<file path="src/rtl/prog_sequencer.sv">
// rtl/prog_sequencer.sv - instruction sequencer FSM (IDLE/FETCH/EXEC/MEM/HALT) with branch unit and cycle counter
//
// Ports:
//   Clk, Reset_n          clock, synchronous active-low reset
//   Start                 one-cycle pulse; launches a program from IDLE or HALT
//   ConditionalJump       decoded branch; BranchAbsOrRel selects absolute/relative,
//   BranchConditions      00 always, 01 Z, 10 N, 11 not-Z (against latched flags)
//   BranchTarget          absolute address or two's-complement offset
//   LoadInst, MemWrEn     decoded load / store; go through MEM
//   Ack                   decoded halt
//   FlagWrEn, FlagZ/N     flag latch enable and ALU flags
//   MemAck                data memory completion (only looked at in MEM)
//   ProgCtr               instruction ROM address
//   ExecEn                instruction word valid (EXEC and MEM)
//   RegWrGate, MemWrGate  register-file / memory write qualifiers
//   MemReq                memory request, held through MEM
//   Busy, Done            running / halted status
//   CycleCount            saturating count of busy cycles since Start
module prog_sequencer (
    input  logic        Clk,
    input  logic        Reset_n,
    input  logic        Start,
    input  logic        ConditionalJump,
    input  logic        BranchAbsOrRel,
    input  logic [1:0]  BranchConditions,
    input  logic [9:0]  BranchTarget,
    input  logic        LoadInst,
    input  logic        MemWrEn,
    input  logic        Ack,
    input  logic        FlagWrEn,
    input  logic        FlagZ,
    input  logic        FlagN,
    input  logic        MemAck,
    output logic [9:0]  ProgCtr,
    output logic        ExecEn,
    output logic        RegWrGate,
    output logic        MemWrGate,
    output logic        MemReq,
    output logic        Busy,
    output logic        Done,
    output logic [15:0] CycleCount
);

    typedef enum logic [2:0] {
        IDLE  = 3'd0,
        FETCH = 3'd1,
        EXEC  = 3'd2,
        MEM   = 3'd3,
        HALT  = 3'd4
    } state_t;

    state_t     state;
    state_t     state_nxt;
    logic [9:0] pc_nxt;
    logic [9:0] pc_inc;
    logic [9:0] pc_branch;
    logic       zl;
    logic       nl;
    logic       mem_load;
    logic       cond_true;
    logic       launch;

    // 10-bit adders wrap naturally, which gives the modulo-1024 behaviour
    // for both the increment and negative relative offsets.
    assign pc_inc    = ProgCtr + 10'd1;
    assign pc_branch = BranchAbsOrRel ? (ProgCtr + BranchTarget) : BranchTarget;
    assign launch    = Start && ((state == IDLE) || (state == HALT));

    always_comb begin
        cond_true = 1'b1;
        case (BranchConditions)
            2'b00:   cond_true = 1'b1;
            2'b01:   cond_true = zl;
            2'b10:   cond_true = nl;
            default: cond_true = !zl;
        endcase
    end

    always_comb begin
        state_nxt = state;
        pc_nxt    = ProgCtr;
        case (state)
            IDLE, HALT: begin
                if (Start) begin
                    state_nxt = FETCH;
                    pc_nxt    = 10'd0;
                end
            end
            FETCH: state_nxt = EXEC;
            EXEC: begin
                if (Ack) begin
                    state_nxt = HALT;
                end else if (LoadInst || MemWrEn) begin
                    state_nxt = MEM;
                end else begin
                    state_nxt = FETCH;
                    pc_nxt    = (ConditionalJump && cond_true) ? pc_branch : pc_inc;
                end
            end
            MEM: begin
                if (MemAck) begin
                    state_nxt = FETCH;
                    pc_nxt    = pc_inc;
                end
            end
            default: begin
                state_nxt = IDLE;
                pc_nxt    = 10'd0;
            end
        endcase
    end

    // The write gates qualify the instruction completing in this very cycle,
    // so they are decoded from the current state and the live decode/ack
    // inputs rather than registered (a registered pulse would land in FETCH).
    assign RegWrGate = ((state == EXEC) && !Ack && !LoadInst && !MemWrEn && !ConditionalJump)
                     || ((state == MEM) && MemAck && mem_load);
    assign MemWrGate = (state == MEM) && MemAck && !mem_load;

    always_ff @(posedge Clk) begin
        if (!Reset_n) begin
            state      <= IDLE;
            ProgCtr    <= 10'd0;
            CycleCount <= 16'd0;
            zl         <= 1'b0;
            nl         <= 1'b0;
            mem_load   <= 1'b0;
            ExecEn     <= 1'b0;
            MemReq     <= 1'b0;
            Busy       <= 1'b0;
            Done       <= 1'b0;
        end else begin
            state   <= state_nxt;
            ProgCtr <= pc_nxt;
            ExecEn  <= (state_nxt == EXEC) || (state_nxt == MEM);
            MemReq  <= (state_nxt == MEM);
            Busy    <= (state_nxt == FETCH) || (state_nxt == EXEC) || (state_nxt == MEM);
            Done    <= (state_nxt == HALT);

            if (launch) begin
                CycleCount <= 16'd0;
                zl         <= 1'b0;
                nl         <= 1'b0;
            end else begin
                // Busy mirrors the current state, so this counts busy cycles
                // and naturally holds the count in HALT and IDLE.
                if (Busy && (CycleCount != 16'hFFFF)) begin
                    CycleCount <= CycleCount + 16'd1;
                end
                // Written at the end of EXEC, so a branch in this same cycle
                // still sees the flags from before it.
                if ((state == EXEC) && FlagWrEn) begin
                    zl <= FlagZ;
                    nl <= FlagN;
                end
            end

            // Remember load vs store for the MEM completion cycle.
            if (state == EXEC) begin
                mem_load <= LoadInst;
            end
        end
    end

endmodule

</file>
<file path="config.mk">
export PLATFORM = ihp-sg13g2
export DESIGN_NAME = prog_sequencer
export DESIGN_NICKNAME = d
export VERILOG_FILES = /design/src/rtl/prog_sequencer.sv
export SDC_FILE = /design/constraint.sdc
export NUM_CORES = 1
export LEC_CHECK = 0
export BUFFER_PORTS_ARGS = -buffer_cell sg13g2_buf_2
export CORE_AREA = 18 18 127 130
export CTS_BUF_LIST = sg13g2_buf_16
export DETAILED_ROUTE_END_ITERATION = 8
export DIE_AREA = 0 0 145 148
export SLEW_MARGIN = 20
export SYNTH_ARGS = -nofsm -noshare
export SYNTH_HDL_FRONTEND = slang
export SYNTH_SLANG_ARGS = --single-unit
</file>
<file path="constraint.sdc">
create_clock -name Clk -period 3.47 [get_ports Clk]
set_input_delay 0.694 -clock Clk [delete_from_list [all_inputs] [get_ports Clk]]
set_output_delay 0.694 -clock Clk [all_outputs]
set_load 0.05 [all_outputs]
</file>
* Word-level counts from Yosys, hierarchy flattened
Cells that the tools add are included.
Widths: inputs -> output; s select.
** Cells by class
- Shifts and indexed selects :: 0
- Add/sub/neg operators :: 3
- Div/mod/pow operators :: 0
- Muxes and demuxes :: 13
- Multiply operators :: 0
- Order comparisons :: 0
- Bitwise operators :: 2
- Equal/unequal tests :: 15
- Reductions and logical operators :: 28
** Operators by type and width (count)
- $mux 10 :: 6
- $pmux 10 s4 :: 1
- $add 16x1->16 const B :: 1
- $ne 16x16->1 const B :: 1
- $eq 3x2->1 const B :: 4
- $pmux 3 s4 :: 1
- $logic_and 1x1->1 :: 11
- $add 10x1->10 const B :: 1
- $add 10x10->10 :: 1
- $mux 3 :: 3
- $ne 2x2->1 const B :: 4
- $eq 3x1->1 const B :: 2
- $eq 3x3->1 const B :: 2
- $logic_not 1->1 :: 6
- $logic_or 1x1->1 :: 6
- $reduce_and 5->1 :: 1
- $reduce_or 2->1 :: 2
- $logic_not 3->1 :: 1
- $pmux 1 s3 :: 1
- $eq 2x1->1 const B :: 1
- $eq 2x2->1 const B :: 1
- $logic_not 2->1 :: 1
- $mux 2 :: 1
- $not 1->1 :: 2
** Storage, ports and cells
- Latch bits :: 0
- Register bits after elaboration :: 36
- Bits in writable memories :: 0
- Bits in read-only memories :: 0
- Output and inout port bits :: 32
- Logic and storage cells :: 71
- Memories kept :: 0
- Input port bits :: 24

* Longest topological paths before layout
Gate-level depths: netlist of run 1.
- Depth in word-level cells :: 7
- Depth in mapped cells :: 10
- Mapped depth without buffers :: 9

* Least setup slack after synthesis of run 1
Ideal clock, no wire load.
- Path kind :: input -> output
- From :: input port LoadInst
- To :: output port RegWrGate
- Setup slack :: 1.487 ns
- Buffers on the path :: 0
- Stages :: 3
- Arrival time :: 1.289 ns
- Data required time :: 2.776 ns
- Cell sequence :: nor3_1 -> nand3_1 -> a21oi_1
** On the way
- Longest elaborated chain between the ends :: 5
** RTL lines
- start: declaration :: line 27 : input logic LoadInst,
- $logic_not 1->1 :: line 116 : assign RegWrGate = ((state == EXEC) && !Ack && !LoadInst && !MemWrEn && !ConditionalJump)
- $logic_and 1x1->1 (3 in series) :: line 116
- $logic_or 1x1->1 :: line 117 : || ((state == MEM) && MemAck && mem_load);
- end: declaration :: line 36 : output logic RegWrGate,
Every way passes these cells.

* Final worst setup path of run 1
Ends and elaborated chain as after synthesis.

==> results of run 1 <==
power by group through the flow:
stage                     Clock [W]  Combinational, W  Sequential, W
after floorplan                   0         0.0000570       0.000564
after global placement            0         0.0000972       0.000554
after detailed placement          0         0.0000982       0.000554
after CTS                  0.000543         0.0000990       0.000550
after global routing       0.000560          0.000110       0.000551
final                      0.000532         0.0000990       0.000550
worst reg2reg max path, stage by stage, from the launching register on:
cell      delay (ns)
dfrbpq_1        0.20
buf_1           0.14
and2_2          0.14
a221oi_1        0.10
nor4_2          0.22
nor3_2          0.09
or2_1           0.15
and4_1          0.11
nor4_2          0.15
mux2_1          0.20
a21oi_2         0.05
kinds of logic (layout without fill, tap and decap cells):
group | after synthesis | after routing | share of synthesized area (%)
and+or+nand+nor | 154 | 154 | 31.2
other | 1 | 34 | 0.165
AOI/OAI and AO/OA | 60 | 60 | 13.5
muxes | 4 | 4 | 1.65
xor gates and xnor gates | 31 | 31 | 10.2
buffers and inverters | 29 | 101 | 5.48
DFF | 34 | 34 | 37.8
worst paths after layout:
| path | startpoint | end | slack, ns | depth (start not counted) |
|---|---|---|---|---|
| worst max-delay path | LoadInst | RegWrGate | 1.45 | 5 |
| worst min-delay path | ProgCtr[6] | ProgCtr[6] | 0.31 | 2 |
| worst max register to register | ProgCtr[0] | ProgCtr[8] | 1.81 | 10 |
| worst min register to register | ProgCtr[6] | ProgCtr[6] | 0.31 | 2 |
metrics by stage:
stage | total power [W] | hold WS [ns] | std cells
2_1_floorplan | 0.000621 | 0.292 | 346
3_3_place_gp | 0.000651 | 0.290 | 403
3_5_place_dp | 0.000653 | 0.299 | 403
4_1_cts | 0.00119 | 0.306 | 418
5_1_grt | 0.00122 | 0.337 | 418
6_report | 0.00118 | 0.305 | 418
cell usage after synthesis, types with 4 or more instances:
master | n | share of area [%]
nor2_1 | 43 | 7.1
dfrbpq_1 | 34 | 38
nand2_1 | 30 | 4.9
o21ai_1 | 28 | 5.8
xnor2_1 | 20 | 6.6
a21oi_1 | 18 | 3.7
inv_1 | 18 | 2.2
nor3_1 | 15 | 3.1
and2_1 | 13 | 2.7
nand3_1 | 12 | 2.5
xor2_1 | 11 | 3.6
a22oi_1 | 6 | 1.5
buf_1 | 6 | 0.99
nand4_1 | 6 | 1.5
or2_1 | 6 | 1.2
a221oi_1 | 5 | 1.6
nor2b_1 | 5 | 1.0
and2_2 | 4 | 0.99
mux2_1 | 4 | 1.6
layer usage:
| layer | GRT usage (%) | wire, µm | vias up |
|---|---|---|---|
| Metal1 | - | - | 1269 |
| Metal2 | 15.9 | 4980 | 987 |
| Metal5 | 0 | 0 | - |
| Metal3 | 8.86 | 3870 | 29 |
| Metal4 | 0 | 106 | 0 |
cell type report:
type | instances | share of cell area, %
clock buffer | 9 | 7.37
clock inverter | 6 | 0.590
timing repair buffer | 68 | 10.7
inverter | 18 | 1.77
tie | 34 | 4.46
multi-input combinational | 249 | 45.0
sequential | 34 | 30.1
==> Implementation_results.wiki, run 1 <==
{| class="wikitable"
! Metric !! Value
|-
| Number of register bits inferred by synthesis || 34
|-
| Setup WS pre-CTS || 1.38 ns
|-
| Routability congestion estimate || 0.490
|-
| Layout Utilization || 46.6%
|-
| Worst slew margin relative to its limit || 83.4%
|-
| Final Setup Violations || 0
|-
| Number of max-fanout violations in the final report || 0
|-
| Sequence of cells on the critical path || buf_2 > nor3_1 > nand3_1 > a21oi_1 > buf_2
|-
| Remaining routing DRC violations || 0
|-
| Library cell used as clock root buffer || buf_16
|-
| Nets || 438
|-
| Multi-input logic area || 2490 µm²
|-
| GRT Overall Usage || 5.94%
|-
| Flip-flop count of the largest register, all copies and words added || 16
|-
| Well Taps || 0
|-
| Clock transition at path regs || 0.02 ns
|-
| Fill cell instance count of the final layout || 738
|-
| Switching part of the total power || 18.9%
|-
| Slowest cell on the critical path || nor3_1
|-
| Maximum level of the CTS H-tree || 3
|-
| Share of post-route cells with drive strength above 1 || 18.2%
|-
| 1st-iter DRT viols || 119
|-
| Post-detail-place hpwl || 7060 µm
|-
| Post-layout instance area || 5540 µm²
|-
| Max-slew violation count || 0
|-
| Top-level I/O count || 56
|-
| Antenna violations before repair || 0
|-
| Register containing the most flip-flops in the final layout || CycleCount
|-
| Clock sinks || 34
|-
| Min-Delay Path Class || register to register
|-
| Core outline area || 11900 µm²
|-
| Starting density of the core || 37.0%
|-
| Fraction of power consumed by sequential logic || 46.6%
|-
| Commonest non-fill, non-tap cells in the layout || buf_2 (55), nor2_1 (43), dfrbpq_1 (34), tiehi (34), nand2_1 (30)
|-
| Antenna viol nets, final || 0
|-
| Width of the die || 145 µm
|-
| Sort of element at the end of the critical path || output pin
|-
| Via Count || 2285
|-
| Status || completed
|-
| PortBufs || 55
|-
| Register area || 1670 µm²
|-
| Count of buffering cells on the critical path with inverters included || 2
|-
| Setup TNS after final layout || 0 ns
|-
| Detailed-routing iteration count for the pre-antenna-repair pass || 4
|-
| Average cell area after synthesis || 14.1 µm²
|-
| Number of global-route vias before repair || 2288
|-
| Post-Synthesis Cell Area || 4410 µm²
|-
| Overflow left after global routing || 0
|-
| Maximum clock frequency || 0.495 GHz
|-
| Internal || 0.000957 W
|-
| Critical path's most frequent cell || buf_2
|-
| Pin count of the biggest net entering global routing || 9
|-
| Delay of the slowest cell on the worst path || 0.19 ns
|-
| Portion of total power attributed to combinational logic || 8.4%
|-
| Top fanout value on the critical path || 3
|-
| Switching power summed over all nets || 0.000224 W
|-
| Clock Tree Buf Depth || 2
|-
| Number of buffers inserted for hold repair after clock tree synthesis || 0
|-
| Final Critical Period || 2.02 ns
|-
| Antenna cell count || 0
|-
| Final worst slack || 1.45 ns
|-
| Worst EP required || 2.78 ns
|-
| Portion of the clock cycle consumed by the worst path in the final layout || 58.2%
|-
| CTS tree || built
|-
| Avg WL per Cell || 21.4 µm
|-
| Max Cap Violations || 0
|-
| Growth of design area from synthesis to finish || 25.7%
|-
| Die Footprint || 21500 µm²
|-
| Final hold violations || 0
|-
| CP arrival || 1.33 ns
|-
| Clock Skews || 0.00390 ns
|-
| Type of origin of the critical path || input port
|-
| Clock Power Share || 45.0%
|-
| Pleak || 422 nW
|-
| Share of the yosys chip area belonging to registers || 37.8%
|-
| Ys flop type || dfrbpq_1
|-
| Clock buffer count from CTS || 9
|-
| Number of warnings issued by yosys || 1
|-
| Cell type group with the largest total delay on the critical path || simple AND/OR/NAND/NOR gates
|-
| PwrDens || 213 nW/µm²
|-
| Largest registers || CycleCount (16), ProgCtr (10), state (2)
|-
| Leading cell type in the layout, fill and taps excluded || buf_2
|-
| Post-synthesis cell type count || 34
|-
| Quantity of gates resized following cts || 0
|-
| Total wire length || 8950 µm
|-
| Least-Margin Pin Slew || 0.415 ns
|-
| Instance area at placement || 5090 µm²
|-
| Peak VDD IR || 4.80 mV
|-
| Count of standard-cell rows || 29
|-
| Worst Setup Path Type || input port to output pin
|-
| Unrepaired setup endpoints after global routing || false
|-
| Post-synthesis instance total || 313
|-
| Global-route wire length before repair || 14300 µm
|-
| Die height || 148 µm
|-
| Post-CTS setup-driven buffer insertion count || 0
|-
| Clock latency at the later pin of the worst-skew pair || 0.16 ns
|-
| Vias per cell || 5.47
|}
Power figures use the tool's default switching activity.
==> run 2, diff against run 1 <==
==> constraint.sdc (replaced) <==
create_clock -name Clk -period 1.8 [get_ports Clk]
set_input_delay 0.36 -clock Clk [delete_from_list [all_inputs] [get_ports Clk]]
set_output_delay 0.36 -clock Clk [all_outputs]
set_load 0.05 [all_outputs]
==> run 2 against run 1 <==
Against the previous run:
- sequential share of layout area fell by 0.22 points
- cell count rose by 1.2%
- clock skew barely moved
- clock power is 92% higher
- register-to-register slack got worse by 1.6 ns
- routed wire length shrank 0.10%
- largest cell class unchanged
- final area increased by 0.72%
- non-clock buffer count increased by 5
- via count grew 3.5%
- clock-buffer cell count did not move
- critical path depth grew 5
- highest routed layer unchanged
==> Implementation_results.wiki, run 2 (synthesis results as in run 1) <==
{| class="wikitable"
! Metric !! Value
|-
| Share of post-route cells with drive strength above 1 || 18.4%
|-
| Final Critical Period || 1.58 ns
|-
| Sort of element at the end of the critical path || register
|-
| Sequence of cells on the critical path || buf_2 > and2_2 > a221oi_1 > nor4_2 > nor3_2 > or2_1 > and4_1 > nor4_2 > mux2_1 > a21oi_2
|-
| Post-detail-place hpwl || 7170 µm
|-
| Internal || 0.00185 W
|-
| Largest registers || CycleCount (16), ProgCtr (10), state (2)
|-
| Status || completed
|-
| Pin count of the biggest net entering global routing || 9
|-
| Number of global-route vias before repair || 2324
|-
| Well Taps || 0
|-
| Width of the die || 145 µm
|-
| Avg WL per Cell || 21.1 µm
|-
| Growth of design area from synthesis to finish || 26.6%
|-
| Clock buffer count from CTS || 9
|-
| Clock Power Share || 44.8%
|-
| Worst reg2reg endpoint || ProgCtr[8]
|-
| PwrDens || 408 nW/µm²
|-
| Clock sinks || 34
|-
| Routability congestion estimate || 0.493
|-
| Clock latency at the later pin of the worst-skew pair || 0.16 ns
|-
| GRT Overall Usage || 5.80%
|-
| Quantity of gates resized following cts || 0
|-
| CTS tree || built
|-
| Final Setup Violations || 0
|-
| Pleak || 421 nW
|-
| Detailed-routing iteration count for the pre-antenna-repair pass || 4
|-
| Register containing the most flip-flops in the final layout || CycleCount
|-
| Setup TNS after final layout || 0 ns
|-
| Clock transition at path regs || 0.02 ns
|-
| Worst-case hold path end point || state[1]
|-
| Top-level I/O count || 56
|-
| Die Footprint || 21500 µm²
|-
| Worst Hold Launch || Done
|-
| Max-slew violation count || 0
|-
| Fraction of power consumed by sequential logic || 46.7%
|-
| Portion of the clock cycle consumed by the worst path in the final layout || 87.7%
|-
| Peak VDD IR || 2.52 mV
|-
| Count of buffering cells on the critical path with inverters included || 1
|-
| Switching part of the total power || 18.7%
|-
| Leading cell type in the layout, fill and taps excluded || buf_2
|-
| Final hold violations || 0
|-
| Antenna cell count || 0
|-
| Fill cell instance count of the final layout || 735
|-
| Cell type group with the largest total delay on the critical path || simple AND/OR/NAND/NOR gates
|-
| Max Cap Violations || 0
|-
| CP arrival || 1.62 ns
|-
| Antenna violations before repair || 0
|-
| Total wire length || 8940 µm
|-
| Final worst slack || 0.221 ns
|-
| Critical path's most frequent cell || nor4_2
|-
| Worst slew margin relative to its limit || 87.9%
|-
| Commonest non-fill, non-tap cells in the layout || buf_2 (57), nor2_1 (43), dfrbpq_1 (34), tiehi (34), nand2_1 (30)
|-
| Unrepaired setup endpoints after global routing || false
|-
| Cell depth of the worst min-delay path || 1
|-
| Switching power summed over all nets || 0.000425 W
|-
| Delay of the slowest cell on the worst path || 0.20 ns
|-
| Via Count || 2365
|-
| Starting density of the core || 37.0%
|-
| Library cell used as clock root buffer || buf_16
|-
| Worst r2r src || ProgCtr[1]
|-
| Vias per cell || 5.59
|-
| Remaining routing DRC violations || 0
|-
| Antenna viol nets, final || 0
|-
| Slowest cell on the critical path || nor4_2
|-
| Clock Skews || 0.00391 ns
|-
| Type of origin of the critical path || input port
|-
| Flip-flop count of the largest register, all copies and words added || 16
|-
| Number of max-fanout violations in the final report || 0
|-
| Overflow left after global routing || 0
|-
| Maximum level of the CTS H-tree || 3
|-
| Min-Delay Path Class || register to register
|-
| 1st-iter DRT viols || 204
|-
| Clock Tree Buf Depth || 2
|-
| Post-CTS setup-driven buffer insertion count || 0
|-
| Nets || 443
|-
| Maximum clock frequency || 0.633 GHz
|-
| Worst EP required || 1.84 ns
|-
| Count of standard-cell rows || 29
|-
| Number of cells on the worst reg-to-reg path || 9
|-
| Core outline area || 11900 µm²
|-
| Top fanout value on the critical path || 3
|-
| Setup WS pre-CTS || 0.0644 ns
|-
| Worst Setup Path Type || input port to register
|-
| Portion of total power attributed to combinational logic || 8.6%
|-
| Number of buffers inserted for hold repair after clock tree synthesis || 0
|-
| Die height || 148 µm
|-
| R2R setup slack || 0.22 ns
|-
| Least-Margin Pin Slew || 0.303 ns
|-
| Global-route wire length before repair || 14200 µm
|-
| PortBufs || 55
|}
==> run 2: cell type report <==
type | count | area, µm² | area share (%)
clock buffers | 9 | 408 | 7.32
tie cells | 34 | 247 | 4.43
flip-flops and latches | 34 | 1670 | 29.9
clock inverters | 6 | 32.7 | 0.586
repair buffers | 73 | 633 | 11.4
inverters | 18 | 98.0 | 1.76
multi-input cells | 249 | 2490 | 44.7
==> run 2: worst reg2reg max path: cells and delay by family, from the launching register on <==
| kind | cells | stage delay (ns) |
|---|---|---|
| AO/OA/AOI/OAI | 2 | 0.16 |
| flip-flops | 1 | 0.26 |
| multiplexers | 1 | 0.20 |
| AND/OR/NAND/NOR | 6 | 0.84 |
==> run 2: stage by stage <==
step	cells	utilization [%]	area, µm²	hold slack, ns	total power [W]
2_1_floorplan	346	-	4640	0.292	0.00120
3_3_place_gp	408	43.2	5130	0.303	0.00126
3_5_place_dp	408	43.2	5130	0.315	0.00126
4_1_cts	423	46.9	5580	0.323	0.00230
5_1_grt	423	46.9	5580	0.348	0.00235
6_report	423	46.9	5580	0.318	0.00227
==> run 2: metal layers <==
| layer | wire length, µm | vias to the layer above | track usage (%) |
|---|---|---|---|
| Metal5 | 0 | - | 0 |
| Metal4 | 281 | 0 | 0.0660 |
| Metal3 | 3850 | 59 | 8.94 |
| Metal2 | 4810 | 1027 | 15.1 |
| Metal1 | - | 1279 | - |
==> run 2: worst max-delay path by stage <==
stage / start / end / slack [ns] / cells after the start
2_1_floorplan: ProgCtr[0] / ProgCtr[8] / 0.12 / 9
3_3_place_gp: BranchTarget[0] / ProgCtr[8] / 0.1 / 10
3_5_place_dp: BranchTarget[0] / ProgCtr[8] / 0.06 / 10
4_1_cts: ProgCtr[1] / ProgCtr[8] / 0.23 / 9
5_1_grt: ProgCtr[1] / ProgCtr[8] / 0.12 / 9
6_report: BranchTarget[0] / ProgCtr[8] / 0.22 / 10
==> run 2: power by group through the flow <==
stage	registers, W	logic [W]	clock network, W
2_1_floorplan	0.00109	0.000110	0
6_report	0.00106	0.000195	0.00102
3_5_place_dp	0.00107	0.000194	0
4_1_cts	0.00106	0.000194	0.00104
3_3_place_gp	0.00107	0.000192	0
5_1_grt	0.00106	0.000215	0.00107
==> run 3, diff against run 2 <==
--- a/config.mk
+++ b/config.mk
@@ -10,6 +10,7 @@
 export CTS_BUF_LIST = sg13g2_buf_16
 export DETAILED_ROUTE_END_ITERATION = 8
 export DIE_AREA = 0 0 145 148
+export MAX_ROUTING_LAYER = Metal4
 export SLEW_MARGIN = 20
 export SYNTH_ARGS = -nofsm -noshare
 export SYNTH_HDL_FRONTEND = slang
==> run 3 against run 2 <==
Against the previous run:
- clock skew grew 0.0018 ns
- sequential share of layout area is the same
- setup slack lost 0.011 ns
- register-to-register slack is essentially flat
- largest power group unchanged
- highest routed layer unchanged
==> Implementation_results.wiki, run 3 (synthesis results as in run 1) <==
{| class="wikitable"
! Metric !! Value
|-
| Status || completed
|-
| Largest registers || CycleCount (16), ProgCtr (10), state (2)
|-
| Instance area at placement || 5130 µm²
|-
| Remaining routing DRC violations || 0
|-
| Pin count of the biggest net entering global routing || 9
|-
| Internal || 0.00185 W
|-
| Width of the die || 145 µm
|-
| Vias per cell || 5.58
|-
| Worst setup path startpoint || BranchTarget[0]
|-
| 1st-iter DRT viols || 249
|-
| Routability congestion estimate || 0.615
|-
| Clock latency at the later pin of the worst-skew pair || 0.16 ns
|-
| Avg WL per Cell || 21.1 µm
|-
| Clock Skews || 0.00571 ns
|-
| Final Power || 0.00228 W
|-
| Count of standard-cell rows || 29
|-
| Final hold violations || 0
|-
| Well Taps || 0
|-
| Cell depth of the worst min-delay path || 2
|-
| Register area || 1670 µm²
|-
| Antenna viol nets, final || 0
|-
| Library cell used as clock root buffer || buf_16
|-
| CTS tree || built
|-
| Type of origin of the critical path || input port
|-
| Die Footprint || 21500 µm²
|-
| Final Critical Period || 1.59 ns
|-
| Clock Tree Buf Depth || 2
|-
| Flip-flop count of the largest register, all copies and words added || 16
|-
| Worst reg2reg endpoint || ProgCtr[8]
|-
| Worst Setup Path Type || input port to register
|-
| Leading cell type in the layout, fill and taps excluded || buf_2
|-
| Clock buffer count from CTS || 9
|-
| Register containing the most flip-flops in the final layout || CycleCount
|-
| Post-detail-place hpwl || 7170 µm
|-
| Max-slew violation count || 0
|-
| Setup TNS after final layout || 0 ns
|-
| Clock Power Share || 44.8%
|-
| Overflow left after global routing || 0
|-
| Max Cap Violations || 0
|-
| Clock sinks || 34
|-
| Unrepaired setup endpoints after global routing || false
|-
| Commonest non-fill, non-tap cells in the layout || buf_2 (57), nor2_1 (43), dfrbpq_1 (34), tiehi (34), nand2_1 (30)
|-
| Min-Delay Path Class || register to register
|-
| Peak VDD IR || 2.52 mV
|-
| Number of max-fanout violations in the final report || 0
|-
| Worst-case hold path end point || CycleCount[15]
|-
| Total wire length || 8930 µm
|-
| Nets || 443
|-
| Number of global-route vias before repair || 2340
|-
| Top-level I/O count || 56
|-
| Die height || 148 µm
|-
| Global-route wire length before repair || 14200 µm
|-
| Clock transition at path regs || 0.02 ns
|-
| Multi-input logic area || 2490 µm²
|-
| Share of post-route cells with drive strength above 1 || 18.4%
|-
| Maximum level of the CTS H-tree || 3
|-
| Fill cell instance count of the final layout || 735
|-
| Final Setup Violations || 0
|-
| Switching part of the total power || 18.7%
|-
| Growth of design area from synthesis to finish || 26.6%
|-
| Portion of the clock cycle consumed by the worst path in the final layout || 88.4%
|-
| Worst EP required || 1.84 ns
|-
| Via Count || 2362
|-
| Quantity of gates resized following cts || 0
|-
| PortBufs || 55
|-
| Antenna cell count || 0
|-
| Post-CTS setup-driven buffer insertion count || 0
|-
| Least-Margin Pin Slew || 0.296 ns
|-
| Worst slew margin relative to its limit || 88.2%
|-
| Fraction of power consumed by sequential logic || 46.6%
|-
| R2R setup slack || 0.21 ns
|-
| Maximum clock frequency || 0.629 GHz
|-
| Portion of total power attributed to combinational logic || 8.6%
|-
| Worst r2r src || ProgCtr[1]
|-
| CP arrival || 1.63 ns
|-
| PwrDens || 408 nW/µm²
|-
| Switching power summed over all nets || 0.000426 W
|-
| Starting density of the core || 37.0%
|-
| Number of cells on the worst reg-to-reg path || 9
|-
| Number of buffers inserted for hold repair after clock tree synthesis || 0
|-
| Pleak || 421 nW
|-
| Post-layout instance area || 5580 µm²
|-
| Top fanout value on the critical path || 3
|-
| GRT Overall Usage || 8.12%
|-
| Core outline area || 11900 µm²
|-
| Worst Hold Launch || CycleCount[15]
|-
| Antenna violations before repair || 0
|-
| Sort of element at the end of the critical path || register
|-
| Detailed-routing iteration count for the pre-antenna-repair pass || 4
|}
## run 3: metal layers
| layer | global-route usage (%) | vias to the layer above | wire length (µm) |
|---|---|---|---|
| Metal1 | - | 1282 | - |
| Metal2 | 15.1 | 1025 | 4820 |
| Metal3 | 8.94 | 55 | 3850 |
| Metal4 | 0.0660 | 0 | 260 |
| Metal5 | - | - | 0 |
## run 3: worst max path at each step
stage	endpoint	slack [ns]	cells after the start
after floorplan	ProgCtr[8]	0.12	9
after global placement	ProgCtr[8]	0.1	10
after detailed placement	ProgCtr[8]	0.06	10
after CTS	ProgCtr[8]	0.23	9
after global routing	ProgCtr[8]	0.12	9
final	ProgCtr[8]	0.21	10
## run 3: critical path, stage by stage
cell,delay (ns)
buf_2,0.07
and2_2,0.12
a221oi_1,0.10
nor4_2,0.21
nor3_2,0.09
or2_1,0.15
and4_1,0.11
nor4_2,0.16
mux2_1,0.20
a21oi_2,0.06
## run 3: per-stage QoR
step                      cells  setup WS, ns  hold slack, ns  utilization [%]
after global placement      408        0.0972           0.303             43.2
final                       423         0.209           0.319             46.9
after global routing        423         0.123           0.348             46.9
after CTS                   423         0.227           0.323             46.9
after detailed placement    408        0.0644           0.315             43.2
after floorplan             346         0.122           0.292                -
## run 3: final cells by class
type	instances	area share, %
Tie cell	34	4.43
Clock buffer	9	7.32
Sequential cell	34	29.9
Timing Repair Buffer	73	11.4
Inverter	18	1.76
Clock inverter	6	0.586
Multi-Input combinational cell	249	44.7
## run 3: power groups by stage
stage               sequential (W)  clock, W  combinational (W)
floorplan                  0.00109         0           0.000110
global placement           0.00107         0           0.000192
detailed placement         0.00107         0           0.000194
CTS                        0.00106   0.00104           0.000194
global route               0.00106   0.00107           0.000215
finish                     0.00106   0.00102           0.000195
